File: src/rtl/reg_writeback_queue_if.sv
// Writeback bus: ALU and long-latency result inputs, register file write
// outputs, scoreboard and FIFO occupancy.
interface reg_writeback_queue_if #(
  parameter int DEPTH = 4
);
  logic                     AluValid_i;
  logic [4:0]               AluRd_i;
  logic [31:0]              AluData_i;
  logic                     AluStall_o;
  logic                     LongIssue_i;
  logic [4:0]               LongIssueRd_i;
  logic                     LongValid_i;
  logic [4:0]               LongRd_i;
  logic [31:0]              LongData_i;
  logic                     LongReady_o;
  logic                     RegWrite_o;
  logic [4:0]               WriteRegister_o;
  logic [31:0]              WriteData_o;
  logic [31:0]              Pending_o;
  logic [$clog2(DEPTH):0]   Count_o;

  modport master (
    output AluValid_i, AluRd_i, AluData_i, LongIssue_i, LongIssueRd_i,
           LongValid_i, LongRd_i, LongData_i,
    input  AluStall_o, LongReady_o, RegWrite_o, WriteRegister_o,
           WriteData_o, Pending_o, Count_o
  );

  modport slave (
    input  AluValid_i, AluRd_i, AluData_i, LongIssue_i, LongIssueRd_i,
           LongValid_i, LongRd_i, LongData_i,
    output AluStall_o, LongReady_o, RegWrite_o, WriteRegister_o,
           WriteData_o, Pending_o, Count_o
  );
endinterface

File: src/rtl/reg_writeback_queue.sv
// Register file write-port owner: merges ALU results with FIFO-queued long results,
// tracks pending long writes. Define WB_BYPASS_EN to let long results skip an idle FIFO.
module reg_writeback_queue #(
  parameter int DEPTH      = 4,
  parameter int STARVE_MAX = 3
) (
  input logic                clk_i,
  input logic                rst_i,
  reg_writeback_queue_if.slave wb
);
  localparam int AW = $clog2(DEPTH);
  localparam int SW = $clog2(STARVE_MAX + 1);

  typedef struct packed {
    logic [4:0]  rd;
    logic [31:0] data;
  } entry_t;

  entry_t        fifo [DEPTH];
  entry_t        head;
  logic [AW-1:0] wrPtr, rdPtr;
  logic [AW:0]   count;
  logic [SW-1:0] starve;
  logic [31:0]   pending;
  logic          regWrite;
  logic [4:0]    writeRegister;
  logic [31:0]   writeData;

  logic          nonEmpty, longReady, accept, bypass, pushFifo, forced, pop;
  logic [31:0]   setMask, clrMask;

  assign head      = fifo[rdPtr];
  assign nonEmpty  = (count != '0);
  // count never exceeds DEPTH (a power of two), so its MSB alone marks full
  assign longReady = ~count[AW];
  assign accept    = wb.LongValid_i && longReady;
  assign forced    = nonEmpty && (starve == SW'(STARVE_MAX));
  assign pop       = forced || (!wb.AluValid_i && nonEmpty);

`ifdef WB_BYPASS_EN
  assign bypass    = accept && !nonEmpty && !wb.AluValid_i;
`else
  assign bypass    = 1'b0;
`endif
  assign pushFifo  = accept && !bypass;

  always_comb begin
    setMask = '0;
    clrMask = '0;
    if (pop)    clrMask[head.rd]     = 1'b1;
    if (bypass) clrMask[wb.LongRd_i] = 1'b1;
    if (wb.LongIssue_i && (wb.LongIssueRd_i != 5'd0))
      setMask[wb.LongIssueRd_i] = 1'b1;
  end

  // Storage carries no reset; validity is tracked by the pointers and count.
  always_ff @(posedge clk_i) begin
    if (pushFifo) fifo[wrPtr] <= '{rd: wb.LongRd_i, data: wb.LongData_i};
  end

  always_ff @(posedge clk_i) begin
    if (!rst_i) begin
      wrPtr         <= '0;
      rdPtr         <= '0;
      count         <= '0;
      starve        <= '0;
      pending       <= '0;
      regWrite      <= 1'b0;
      writeRegister <= '0;
      writeData     <= '0;
    end else begin
      if (pushFifo) wrPtr <= wrPtr + AW'(1);
      if (pop)      rdPtr <= rdPtr + AW'(1);
      count <= count + (AW+1)'(pushFifo) - (AW+1)'(pop);

      if (pop || !nonEmpty)
        starve <= '0;
      else if (starve != SW'(STARVE_MAX))
        starve <= starve + SW'(1);

      // set wins over a same-cycle clear of the same bit
      pending <= (pending & ~clrMask) | setMask;

      if (pop) begin
        regWrite      <= (head.rd != 5'd0);
        writeRegister <= head.rd;
        writeData     <= head.data;
      end else if (wb.AluValid_i) begin
        regWrite      <= (wb.AluRd_i != 5'd0);
        writeRegister <= wb.AluRd_i;
        writeData     <= wb.AluData_i;
      end else if (bypass) begin
        regWrite      <= (wb.LongRd_i != 5'd0);
        writeRegister <= wb.LongRd_i;
        writeData     <= wb.LongData_i;
      end else begin
        regWrite      <= 1'b0;
      end
    end
  end

  assign wb.AluStall_o      = forced;
  assign wb.LongReady_o     = longReady;
  assign wb.RegWrite_o      = regWrite;
  assign wb.WriteRegister_o = writeRegister;
  assign wb.WriteData_o     = writeData;
  assign wb.Pending_o       = pending;
  assign wb.Count_o         = count;
endmodule

File: src/flat_wrapper.sv
// flat-port wrapper written by rule: the top's interface ports become plain ports
module reg_writeback_queue_flat 
#(
  parameter int DEPTH      = 4,
  parameter int STARVE_MAX = 3
)
  (clk_i, rst_i, wb_AluValid_i, wb_AluRd_i, wb_AluData_i, wb_LongIssue_i, wb_LongIssueRd_i, wb_LongValid_i, wb_LongRd_i, wb_LongData_i, wb_AluStall_o, wb_LongReady_o, wb_RegWrite_o, wb_WriteRegister_o, wb_WriteData_o, wb_Pending_o, wb_Count_o);
  reg_writeback_queue_if #(.DEPTH(DEPTH)) wb_i ();
  input logic clk_i;
  input logic rst_i;
  input wire logic [$bits(wb_i.AluValid_i)-1:0] wb_AluValid_i;
  input wire logic [$bits(wb_i.AluRd_i)-1:0] wb_AluRd_i;
  input wire logic [$bits(wb_i.AluData_i)-1:0] wb_AluData_i;
  input wire logic [$bits(wb_i.LongIssue_i)-1:0] wb_LongIssue_i;
  input wire logic [$bits(wb_i.LongIssueRd_i)-1:0] wb_LongIssueRd_i;
  input wire logic [$bits(wb_i.LongValid_i)-1:0] wb_LongValid_i;
  input wire logic [$bits(wb_i.LongRd_i)-1:0] wb_LongRd_i;
  input wire logic [$bits(wb_i.LongData_i)-1:0] wb_LongData_i;
  output wire logic [$bits(wb_i.AluStall_o)-1:0] wb_AluStall_o;
  output wire logic [$bits(wb_i.LongReady_o)-1:0] wb_LongReady_o;
  output wire logic [$bits(wb_i.RegWrite_o)-1:0] wb_RegWrite_o;
  output wire logic [$bits(wb_i.WriteRegister_o)-1:0] wb_WriteRegister_o;
  output wire logic [$bits(wb_i.WriteData_o)-1:0] wb_WriteData_o;
  output wire logic [$bits(wb_i.Pending_o)-1:0] wb_Pending_o;
  output wire logic [$bits(wb_i.Count_o)-1:0] wb_Count_o;
  assign wb_i.AluValid_i = wb_AluValid_i;
  assign wb_i.AluRd_i = wb_AluRd_i;
  assign wb_i.AluData_i = wb_AluData_i;
  assign wb_i.LongIssue_i = wb_LongIssue_i;
  assign wb_i.LongIssueRd_i = wb_LongIssueRd_i;
  assign wb_i.LongValid_i = wb_LongValid_i;
  assign wb_i.LongRd_i = wb_LongRd_i;
  assign wb_i.LongData_i = wb_LongData_i;
  assign wb_AluStall_o = wb_i.AluStall_o;
  assign wb_LongReady_o = wb_i.LongReady_o;
  assign wb_RegWrite_o = wb_i.RegWrite_o;
  assign wb_WriteRegister_o = wb_i.WriteRegister_o;
  assign wb_WriteData_o = wb_i.WriteData_o;
  assign wb_Pending_o = wb_i.Pending_o;
  assign wb_Count_o = wb_i.Count_o;
  reg_writeback_queue #(.DEPTH(DEPTH), .STARVE_MAX(STARVE_MAX)) u_core (.clk_i(clk_i), .rst_i(rst_i), .wb(wb_i));
endmodule
File: config.mk
export PLATFORM = asap7
export DESIGN_NAME = reg_writeback_queue_flat
export DESIGN_NICKNAME = d
export VERILOG_FILES = /design/src/rtl/reg_writeback_queue_if.sv /design/src/rtl/reg_writeback_queue.sv /design/src/flat_wrapper.sv
export SDC_FILE = /design/constraint.sdc
export NUM_CORES = 1
export LEC_CHECK = 0
export BUFFER_PORTS_ARGS = -buffer_cell BUFx2_ASAP7_75t_R
export CORE_ASPECT_RATIO = 1.5
export CORE_MARGIN = 0.5
export CORE_UTILIZATION = 45
export CORNER = BC
export CTS_BUF_LIST = BUFx16f_ASAP7_75t_R
export CTS_CLUSTER_DIAMETER = 8
export DETAILED_ROUTE_END_ITERATION = 8
export PLACE_DENSITY = 0.66
export SLEW_MARGIN = 20
export SYNTH_ARGS = -nofsm -noshare
export SYNTH_HDL_FRONTEND = slang
export SYNTH_SLANG_ARGS = --single-unit
export TNS_END_PERCENT = 10
File: constraint.sdc
# times in ps, capacitances in fF
create_clock -name clk_i -period 510 [get_ports clk_i]
set_input_delay 102 -clock clk_i [delete_from_list [all_inputs] [get_ports clk_i]]
set_output_delay 102 -clock clk_i [all_outputs]
set_load 1 [all_outputs]
# --- Yosys cells after proc, flatten, opt, wreduce, memory -nomap -nowiden ---
# Memories as Yosys holds them, arrays and structs flattened. A register that Yosys moved wholly into a read port is not among the register bits.
# Cells that the tools add are included.
totals:
  mem_count: 1
  in_bits: 84
  mem_bits_rw: 148
  word_cells: 57
  regBits: 79
classes:
  n_reduce_logical: 16
  bitwise_logic: 5
  n_mux: 16
  n_lt_le_gt_ge: 4
  add_sub_neg: 5
  eq_ne: 2
mem_list:
  columns: ["name", "depth", "width", "rd", "rd_ports_with_merged_regs", "wr", "line_no", "text"]
  rows:
  - ["u_core.fifo", 4, 37, 1, 1, 1, "reg_writeback_queue.sv:19", "entry_t fifo [DEPTH];"]
op_table:
  columns: ["cell", "count"]
  rows:
  - ["$mux W32", 4]
  - ["$and A32 B32 Y32", 1]
  - ["$not A32 Y32", 1]
  - ["$or A32 B32 Y32", 1]
  - ["$reduce_bool A5 Y1", 3]
  - ["$lt A5 B6 Y1 const B", 2]
  - ["$demux W1 S5", 2]
  - ["$ge A5 B1 Y1 const B", 2]
  - ["$mux W5", 2]
  - ["$add A2 B1 Y2 const B", 3]
  - ["$logic_and A1 B1 Y1", 6]
  - ["$mux W1", 6]
  - ["$mux W2", 2]
  - ["$add A3 B1 Y3", 1]
  - ["$reduce_bool A3 Y1", 1]
  - ["$sub A3 B1 Y3", 1]
  - ["$eq A2 B2 Y1 const B", 1]
  - ["$logic_not A1 Y1", 2]
  - ["$logic_or A1 B1 Y1", 2]
  - ["$ne A2 B2 Y1 const B", 1]
  - ["$not A1 Y1", 2]
  - ["$reduce_bool A2 Y1", 1]
  - ["$reduce_or A2 Y1", 1]

# --- Logic depth before layout (Yosys ltp) ---
# Gate-level depths: netlist of the first run.
logic_depth:
  word_depth: 8
  depth_mapped: 9
  ltp_nobuf: 7

# --- Worst setup path before layout of the first run ---
# OpenSTA, ideal clock, no wires.
synth_timing:
  kind: "input to register"
  startpoint: "input port wb_AluValid_i"
  endpoint: "register u_core.pending[21], in the netlist u_core.wb.Pending_o[21]"
  cell_stages: 6
  t_required_ps: 499.9
  path_slack_ps: 262.1
  t_arrival_ps: 237.8
  cell_sequence: "OA21x2 > OR2x2 > BUFx3 > OR3x2 > OR5x1 > OA211x2"
synth_via:
  elab_chain_len: 7
synth_rtl:
  columns: ["item", "line_no", "text"]
  rows:
  - ["from (decl)", "flat_wrapper.sv:11", "input wire logic [$bits(wb_i.AluValid_i)-1:0] wb_AluValid_i;"]
  - ["$logic_not A1 Y1", "reg_writeback_queue.sv:38", "assign pop = forced || (!wb.AluValid_i && nonEmpty);"]
  - ["$logic_and A1 B1 Y1", "reg_writeback_queue.sv:38", null]
  - ["$logic_or A1 B1 Y1", "reg_writeback_queue.sv:38", null]
  - ["$mux W32", "reg_writeback_queue.sv:50", "if (pop) clrMask[head.rd] = 1'b1;"]
  - ["$not A32 Y32", "reg_writeback_queue.sv:82", "pending <= (pending & ~clrMask) | setMask;"]
  - ["$and A32 B32 Y32", "reg_writeback_queue.sv:82", null]
  - ["$or A32 B32 Y32", "reg_writeback_queue.sv:82", null]
  - ["to (signal assigned)", "reg_writeback_queue.sv:82", null]
  - ["to (decl)", "reg_writeback_queue.sv:24", "logic [31:0] pending;"]
# No other way between the ends.
# A chain may end at the register's enable or synchronous reset.

==> results.sh, run 1 <==
export IMPL_timing_final_ws_setup_ps=207
export IMPL_io_buffer_count=158
export IMPL_mappedNetlistArea_sq_um=155
export IMPL_synth_xor_area_share=0.00310
export IMPL_path_buf_inv=1
export IMPL_worst_slew_pin_tran_ps=256
export IMPL_worst_path_largest_cell_delay_ps=84
export IMPL_drt_initial_violations=262
export IMPL_cts_htree_levels=1
export IMPL_n_fill_cell=1826
export IMPL_num_nets_final=1399
export IMPL_timing_critical_path_cells="INVx1 -> OA211x2 -> OR2x2 -> OR5x1 -> OA211x2"
export IMPL_crit_path_top_delay_cell="DFFHQNx1_ASAP7_75t_R"
export IMPL_ys_seq_elements=229
export IMPL_holdCritStartpoint="u_core.wb.Pending_o[0]"
export IMPL_endpoint_kind="register"
export IMPL_standby_leakage_power_nw=105
export IMPL_overflow=0
export IMPL_yosysTopAreaCellShare=0.430
export IMPL_status="completed"
export IMPL_critPathRequiredTime_ps=557
export IMPL_vias_per_cell=7.17
export IMPL_critical_path_startpoint_category="register"
export IMPL_post_cts_resized_instances=0
export IMPL_cts_clk_slew_worst_paths_ps=15
export IMPL_first_global_vias=9615
export IMPL_worstHoldPathType="reg -> reg"
export IMPL_dieArea_sq_um=384
export IMPL_fin_total_pwr_mw=3.06
export IMPL_antenna_left=0
export IMPL_post_synth_main_area_contributors="DFFHQNx1_ASAP7_75t_R 43%, AO21x1_ASAP7_75t_R 8.5%, OA21x2_ASAP7_75t_R 7.2%"
export IMPL_finalWeightedCongestion=0.563
export IMPL_post_route_min_period_ps=303
export IMPL_yosysWarnings=1
export IMPL_final_max_slew_violation_count=0
export IMPL_synth_compound_gate_area_share=0.267
export IMPL_die_width_um=16.2
export IMPL_final_core_util=0.497
export IMPL_detailed_place_area_sq_um=165
export IMPL_crit_path_frequent_cell="OA211x2_ASAP7_75t_R"
export IMPL_netlist_cell_type_count=33
export IMPL_crit_family="flip-flops"
export IMPL_postCtsSetupBuffers=0
export IMPL_clk_buf_depth=3
export IMPL_yosys_top_cells_count="229 x DFFHQNx1_ASAP7_75t_R, 151 x AO21x1_ASAP7_75t_R, 148 x INVx1_ASAP7_75t_R"
export IMPL_worst_skew_pair_late_latency_ps=53
export IMPL_drt_first_pass_iters=4
export IMPL_totalWireLength_um=3350
export IMPL_n_antenna_cell=0
export IMPL_tritoncts="done"
export IMPL_dieHeight_um=23.7
export IMPL_m4RoutedLength_um=323
export IMPL_detailedPlace_worstSlack_ps=162
export IMPL_hpwl_after_detailed_placement_um=2330
export IMPL_syn_area_per_cell_sq_um=0.127
export IMPL_synth_seq_area_share=0.430
export IMPL_yosys_cell_count_top_type="DFFHQNx1_ASAP7_75t_R"
export IMPL_fin_skew_ps=5.12
export IMPL_synthesis_instances=1222
export IMPL_async_reset_ff_frac=0
export IMPL_timing_setup_critical_path_class="reg -> reg"
export IMPL_cts_sink_count=229
export IMPL_grt_setup_unrepaired="no"
export IMPL_ir_worst_vdd_mv=5.88
export IMPL_crit_fanout=21
export IMPL_final_area_sq_um=170
export IMPL_post_synth_and_or_nand_nor_area_fraction=0.208
export IMPL_timing_fmax_mhz=3300
export IMPL_grt_usage=0.104
export IMPL_fp_row_count=84
export IMPL_area_growth_pct=9.80
export IMPL_synth_fa_ha_area_frac=0.00216
export IMPL_grt_start_max_net_pins=129
export IMPL_regArea_sq_um=66.8
export IMPL_clockRootBuffer="BUFx16f_ASAP7_75t_R"
export IMPL_data_arrival_critical_path_ps=350
export IMPL_coreArea_sq_um=343
export IMPL_synthFlopType="DFFHQNx1_ASAP7_75t_R"
export IMPL_main_combinational_cell_family_by_area_after_synthesis="compound AO/OA/AOI/OAI gates"
export IMPL_global_route_wire_length_before_repair_um=5130
export IMPL_cts_buffers=13
export IMPL_num_vias=10600
export IMPL_synth_largest_area_cell="DFFHQNx1_ASAP7_75t_R"
export IMPL_final_setup_viol_count=0
export IMPL_max_slew_margin=0.201
export IMPL_drive_gt1_frac=0.335
export IMPL_fin_tns_setup_ps=0
export IMPL_route_detailed_drc=0
export IMPL_timing_max_cap_violations=0
export IMPL_hold_violations=0
export IMPL_power_density_nw_per_um2=18000
export IMPL_final_min_period_over_clock_period=0.593
export IMPL_post_drt_wl_per_cell_um=2.25
export IMPL_wl_m3_um=1660
export IMPL_syn_nets=1307
export IMPL_m2Wirelength_um=1270
export IMPL_top_level_port_count=159
export IMPL_initial_utilization=0.453
export IMPL_number_of_hold_buffers_added_after_cts=0
export IMPL_combined_area_of_the_multi_input_logic_cells_sq_um=74.6
[through the flow]
| step | hold WS, ps | cells |
|---|---|---|
| global route | 45.3 | 1485 |
| global placement | 41.9 | 1467 |
| floorplan | 41.8 | 1222 |
| CTS | 42.4 | 1485 |
| detailed placement | 42.0 | 1467 |
| finish | 42.4 | 1485 |
[final timing paths]
| check | endpoint | slack (ps) | cells past startpoint |
|---|---|---|---|
| setup / recovery | u_core.wb.Pending_o[17] | 207 | 5 |
| hold / removal | u_core.wb.Pending_o[0] | 42 | 2 |
| setup reg to reg | u_core.wb.Pending_o[17] | 207 | 5 |
| hold reg to reg | u_core.wb.Pending_o[0] | 42 | 2 |
[worst reg2reg max path: stages, from the launching register on]
cell and delay, ps:
DFFHQNx1_ASAP7_75t_R 84, INVx1_ASAP7_75t_R 56, OA211x2_ASAP7_75t_R 56, OR2x2_ASAP7_75t_R 35, OR5x1_ASAP7_75t_R 42, OA211x2_ASAP7_75t_R 26
[power breakdown]
part           total [mW]  internal (mW)  switching [mW]
Sequential           1.34           1.14           0.197
Combinational        1.23          0.664           0.566
Clock               0.495          0.256           0.239
Total                3.06           2.06            1.00
[state kept, by name, summed over array words and instances (netlist names), named ones only]
name,flops
u_core.wb.Pending_o,32
u_core.rdPtr,2
u_core.wrPtr,2
u_core.wb.WriteRegister_o,5
u_core.fifo,148
u_core.wb.Count_o,3
u_core.wb.WriteData_o,32
u_core.starve,2
u_core.wb.RegWrite_o,1
[cell usage in the layout (no fill, tap or decap), drive strengths merged, types with 16 or more instances in the layout]
master	Yosys	final
AND3	37	37
AO32	19	19
NAND2	107	107
BUF	90	181
OA21	110	110
OA211	90	90
AND4	16	16
NOR2	119	119
AND2	29	29
OR3	24	24
DFFHQN	229	229
AO21	151	151
INV	149	152
[cell type report]
cell class / count / area share
clock buffers: 14 / 0.0263
clock inverters: 4 / 0.00299
inverters: 149 / 0.0388
multi-input cells: 754 / 0.438
flip-flops and latches: 229 / 0.392
well taps: 168 / 0.0287
repair buffers: 167 / 0.0736
[metal layers]
| layer | part of all wire | vias to the layer above | track usage |
|---|---|---|---|
| M4 | 0.097 | 78 | 0.0285 |
| M2 | 0.38 | 5773 | 0.233 |
| M7 | 0 | - | 0 |
| M6 | 0 | 0 | 0 |
| M1 | - | 4298 | - |
| M5 | 0.027 | 0 | 0.0224 |
| M3 | 0.50 | 499 | 0.220 |
[cells by family after synthesis]
logic type               after synthesis
XOR/XNOR                               3
AND/OR/NAND/NOR                      357
flip-flops                           229
AO/OA/AOI/OAI                        392
buffers and inverters                239
adder cells (fa/ha/maj)                2
Note: power is estimated with default switching activity, not from simulation.
==> inputs of run 2 (changes only) <==
PLACE_DENSITY = 0.69   (was 0.66)
clock period = 270 ps   (was 510 ps; I/O delays follow)
==> results.sh, run 2 (synthesized netlist as in run 1, its figures left out) <==
export IMPL_status="completed"
export IMPL_worst_slew_pin_tran_ps=120
export IMPL_crit_family="flip-flops"
export IMPL_m2Wirelength_um=1250
export IMPL_drive_gt1_frac=0.345
export IMPL_hold_violations=0
export IMPL_top_level_port_count=159
export IMPL_n_antenna_cell=0
export IMPL_post_cts_resized_instances=0
export IMPL_cts_clk_slew_worst_paths_ps=18
export IMPL_minimum_hold_slack_ps=15.2
export IMPL_clockRootBuffer="BUFx16f_ASAP7_75t_R"
export IMPL_cts_buffers=13
export IMPL_first_global_vias=9504
export IMPL_wl_m3_um=1650
export IMPL_worst_skew_pair_late_latency_ps=54
export IMPL_largest_reg_flops=148
export IMPL_number_of_hold_buffers_added_after_cts=0
export IMPL_layout_cells_most_common="DFFHQNx1_ASAP7_75t_R"
export IMPL_critical_path_startpoint_category="register"
export IMPL_initial_utilization=0.453
export IMPL_path_buf_inv=2
export IMPL_standby_leakage_power_nw=108
export IMPL_detailedPlace_worstSlack_ps=31.9
export IMPL_worstHoldPathType="in -> reg"
export IMPL_placed_cells=1485
export IMPL_io_buffer_count=158
export IMPL_final_max_slew_violation_count=0
export IMPL_grt_start_max_net_pins=68
export IMPL_num_vias=10800
export IMPL_route_detailed_drc=0
export IMPL_n_fill_cell=1801
export IMPL_max_slew_margin=0.624
export IMPL_cts_htree_levels=1
export IMPL_finalWeightedCongestion=0.570
export IMPL_ir_worst_vdd_mv=11.8
export IMPL_timing_critical_path_cells="AND3x2 -> OR3x1 -> INVx1 -> BUFx2"
export IMPL_min_path_cells=2
export IMPL_crit_path_top_delay_cell="DFFHQNx1_ASAP7_75t_R"
export IMPL_global_route_wire_length_before_repair_um=5050
export IMPL_final_core_util=0.504
export IMPL_final_min_period_over_clock_period=0.922
export IMPL_fp_row_count=84
export IMPL_vias_per_cell=7.20
export IMPL_tritoncts="done"
export IMPL_registers_top_by_ff_count="u_core.fifo"
export IMPL_final_area_sq_um=173
export IMPL_overflow=0
export IMPL_final_setup_viol_count=0
export IMPL_fin_skew_ps=5.88
export IMPL_crit_fanout=9
export IMPL_worst_path_largest_cell_delay_ps=59
export IMPL_drt_first_pass_iters=4
export IMPL_top_signal_layer_used="M5"
export IMPL_m4RoutedLength_um=344
export IMPL_detailed_place_area_sq_um=168
export IMPL_fin_tns_setup_ps=0
export IMPL_timing_max_cap_violations=0
export IMPL_dieHeight_um=23.7
export IMPL_leading_cell_types_in_the_layout_fill_and_taps_excluded="228 x DFFHQNx1_ASAP7_75t_R, 158 x BUFx2_ASAP7_75t_R, 151 x AO21x1_ASAP7_75t_R, 148 x INVx1_ASAP7_75t_R, 119 x NOR2x1_ASAP7_75t_R"
export IMPL_post_route_min_period_ps=249
export IMPL_timing_setup_critical_path_class="reg -> out"
export IMPL_fin_total_pwr_mw=5.82
export IMPL_antenna_left=0
export IMPL_hpwl_after_detailed_placement_um=2400
export IMPL_clk_buf_depth=3
export IMPL_post_drt_wl_per_cell_um=2.22
export IMPL_timing_fmax_mhz=4020
export IMPL_critPathRequiredTime_ps=216
export IMPL_grt_setup_unrepaired="no"
export IMPL_totalWireLength_um=3340
export IMPL_drt_initial_violations=238
export IMPL_data_arrival_critical_path_ps=195
export IMPL_die_width_um=16.2
export IMPL_cts_sink_count=229
export IMPL_grt_usage=0.102
export IMPL_postCtsSetupBuffers=0
export IMPL_timing_final_ws_setup_ps=21.1
export IMPL_power_density_nw_per_um2=33700
export IMPL_coreArea_sq_um=343
export IMPL_cp_num_cells=4
export IMPL_endpoint_kind="primary output"
export IMPL_area_growth_pct=11.4
export IMPL_dieArea_sq_um=384
export IMPL_ff2ff_path_depth=5
export IMPL_final_instance_count_excl_fill=1505
export IMPL_num_nets_final=1417
## run 2: final cells by class
cell class / count / area (sq um) / area share
clock inverters: 6 / 0.831 / 0.00481
flip-flops and latches: 229 / 66.8 / 0.386
multi-input cells: 754 / 74.6 / 0.431
inverters: 149 / 6.62 / 0.0383
well taps: 168 / 4.90 / 0.0283
clock buffers: 14 / 4.49 / 0.0260
repair buffers: 185 / 14.6 / 0.0847
## run 2: worst paths after layout
path | from | end | slack (ps)
min | wb_LongData_i[27] | u_core.fifo[2][27] | 15
max reg2reg | register | u_core.wb.WriteData_o[12] | 31
max | u_core.wb.Count_o[2] | wb_AluStall_o | 21
min reg2reg | u_core.wb.Pending_o[0] | u_core.wb.Pending_o[0] | 42
## run 2: metal layers
layer / track usage / up-vias
M3: 0.214 / 595
M1: - / 4336
M7: 0 / -
M6: 0 / 0
M2: 0.232 / 5818
M4: 0.0256 / 81
M5: 0.0231 / 0
## run 2: worst register-to-register path: stages, from the launching register on
cell	delay, ps
DFFHQNx3_ASAP7_75t_R	75
BUFx6f_ASAP7_75t_R	36
OA211x2_ASAP7_75t_R	75
OA21x2_ASAP7_75t_R	18
AO21x1_ASAP7_75t_R	16
AO21x1_ASAP7_75t_R	15
## run 2: power breakdown
group	switching, mW	total, mW	internal (mW)	leakage [nW]
Sequential	0.364	2.52	2.16	35.4
Clock	0.471	0.966	0.495	5.11
Combinational	1.09	2.34	1.25	67.0
==> inputs of run 3 (changes only) <==
clock period = 210 ps   (was 270 ps; I/O delays follow)
==> results.sh, run 3 (synthesized netlist as in run 1, its figures left out) <==
export IMPL_critical_path_startpoint_category="register"
export IMPL_ff2ff_path_depth=6
export IMPL_power_report_internal_total_mw=5.10
export IMPL_power_switching_fraction=0.328
export IMPL_area_growth_pct=14.0
export IMPL_num_vias=10800
export IMPL_number_of_hold_buffers_added_after_cts=0
export IMPL_initial_utilization=0.453
export IMPL_post_route_min_period_ps=222
export IMPL_n_fill_cell=1806
export IMPL_worstHoldPathType="in -> reg"
export IMPL_cts_htree_levels=1
export IMPL_worst_slew_pin_tran_ps=104
export IMPL_clk_buf_depth=3
export IMPL_timing_max_cap_violations=0
export IMPL_die_width_um=16.2
export IMPL_power_density_nw_per_um2=42800
export IMPL_grt_setup_unrepaired="yes"
export IMPL_critPathRequiredTime_ps=258
export IMPL_cts_buffers=13
export IMPL_coreArea_sq_um=343
export IMPL_drt_first_pass_iters=5
export IMPL_post_drt_wl_per_cell_um=2.16
export IMPL_p_sw_mw=2.48
export IMPL_largest_reg_flops=148
export IMPL_final_min_period_over_clock_period=1.06
export IMPL_detailedPlace_worstSlack_ps=-6.54
export IMPL_timing_fmax_mhz=4500
export IMPL_first_global_vias=9653
export IMPL_crit_fanout=79
export IMPL_registers_top_by_ff_count="u_core.fifo"
export IMPL_holdCritStartpoint="wb_LongData_i[1]"
export IMPL_tritoncts="done"
export IMPL_cts_sink_count=229
export IMPL_dieHeight_um=23.7
export IMPL_hold_violations=0
export IMPL_data_arrival_critical_path_ps=270
export IMPL_standby_leakage_power_nw=113
export IMPL_top_level_port_count=159
export IMPL_antenna_left=0
export IMPL_drt_initial_violations=238
export IMPL_route_detailed_drc=0
export IMPL_overflow=0
export IMPL_finalWeightedCongestion=0.577
export IMPL_fin_skew_ps=6.49
export IMPL_num_nets_final=1458
export IMPL_final_max_slew_violation_count=0
export IMPL_reg_power_frac=0.426
export IMPL_hpwl_after_detailed_placement_um=2510
export IMPL_clockRootBuffer="BUFx16f_ASAP7_75t_R"
export IMPL_drive_gt1_frac=0.366
export IMPL_final_core_util=0.516
export IMPL_vias_per_cell=6.98
export IMPL_io_buffer_count=158
export IMPL_fp_row_count=84
export IMPL_status="finished, violations left"
export IMPL_clockPowerShare=0.155
export IMPL_n_antenna_cell=0
export IMPL_max_slew_margin=0.675
export IMPL_timing_setup_critical_path_class="reg -> reg"
export IMPL_violations_in_the_final_reports="negative setup slack"
export IMPL_grt_start_max_net_pins=80
export IMPL_power_frac_comb=0.419
export IMPL_ir_worst_vdd_mv=12.3
export IMPL_global_route_wire_length_before_repair_um=5070
export IMPL_cts_clk_slew_worst_paths_ps=15
export IMPL_worst_skew_pair_late_latency_ps=54
export IMPL_layout_cells_most_common="DFFHQNx1_ASAP7_75t_R"
export IMPL_dieArea_sq_um=384
export IMPL_totalWireLength_um=3340
export IMPL_minimum_hold_slack_ps=4.43
export IMPL_min_path_cells=2
export IMPL_grt_usage=0.102
export IMPL_endpoint_kind="register"
export IMPL_leading_cell_types_in_the_layout_fill_and_taps_excluded="228 x DFFHQNx1_ASAP7_75t_R, 158 x BUFx2_ASAP7_75t_R, 151 x INVx1_ASAP7_75t_R, 151 x AO21x1_ASAP7_75t_R, 119 x NOR2x1_ASAP7_75t_R"
export IMPL_timing_final_ws_setup_ps=-12.1
export IMPL_final_setup_viol_count=14
[run 3: changes by cell type in the layout (fill, tap and decap cells not counted), sizes merged]
cell	delta
BUF	+39
INV	+3
[run 3: worst paths after layout]
path,to,slack (ps)
setup / recovery,u_core.wb.WriteData_o[15],-12
hold / removal,u_core.fifo[1][1],4
setup reg to reg,u_core.wb.WriteData_o[15],-12
hold reg to reg,u_core.wb.Pending_o[0],41
[run 3: power groups by stage]
stage	sequential, mW	combinational (mW)	clock (mW)
final	3.23	3.17	1.18
after CTS	3.23	3.17	1.19
after global placement	3.29	3.12	0
after global routing	3.26	3.32	1.23
after floorplan	3.25	2.65	0
after detailed placement	3.29	3.14	0
[run 3: final cells by class]
type / count / area [sq um] / area share
flip-flops and latches: 229 / 66.8 / 0.377
multi-input cells: 754 / 74.7 / 0.422
clock inverters: 8 / 0.787 / 0.00445
clock buffers: 13 / 4.17 / 0.0236
repair inverters: 1 / 0.0875 / 0.000494
repair buffers: 225 / 18.9 / 0.107
well taps: 168 / 4.90 / 0.0277
inverters: 149 / 6.63 / 0.0375
[run 3: layer usage]
metal / wire, um / global-route usage
M7: 0 / 0
M6: 0 / 0
M5: 67 / 0.0167
M4: 317 / 0.0212
M3: 1690 / 0.224
M2: 1260 / 0.231
[run 3: what timing repair did]
action,4_1_cts,5_1_grt
resized for setup,4,2
endpoints found under the setup margin,12,25
pin swaps,3,17
setup buffers,2,1
gates cloned,1,0
endpoints found under the hold margin,0,0
[run 3: per-stage QoR]
| stage | cells | TNS [ps] | cell area (sq um) | power [mW] |
|---|---|---|---|---|
| after floorplan | 1222 | 0 | 155 | 5.90 |
| after global placement | 1522 | -40.1 | 172 | 6.40 |
| after detailed placement | 1522 | -77.4 | 172 | 6.43 |
| after CTS | 1546 | -7.80 | 177 | 7.59 |
| after global routing | 1547 | -127 | 177 | 7.81 |
| final | 1547 | -56.5 | 177 | 7.58 |
[run 3: worst max-delay path: stages, from the launching register on]
cell and delay (ps):
DFFHQNx3_ASAP7_75t_R 53, BUFx6f_ASAP7_75t_R 21, BUFx24_ASAP7_75t_R 23, OA211x2_ASAP7_75t_R 42, OA21x2_ASAP7_75t_R 18, AO21x1_ASAP7_75t_R 16, AO21x1_ASAP7_75t_R 14
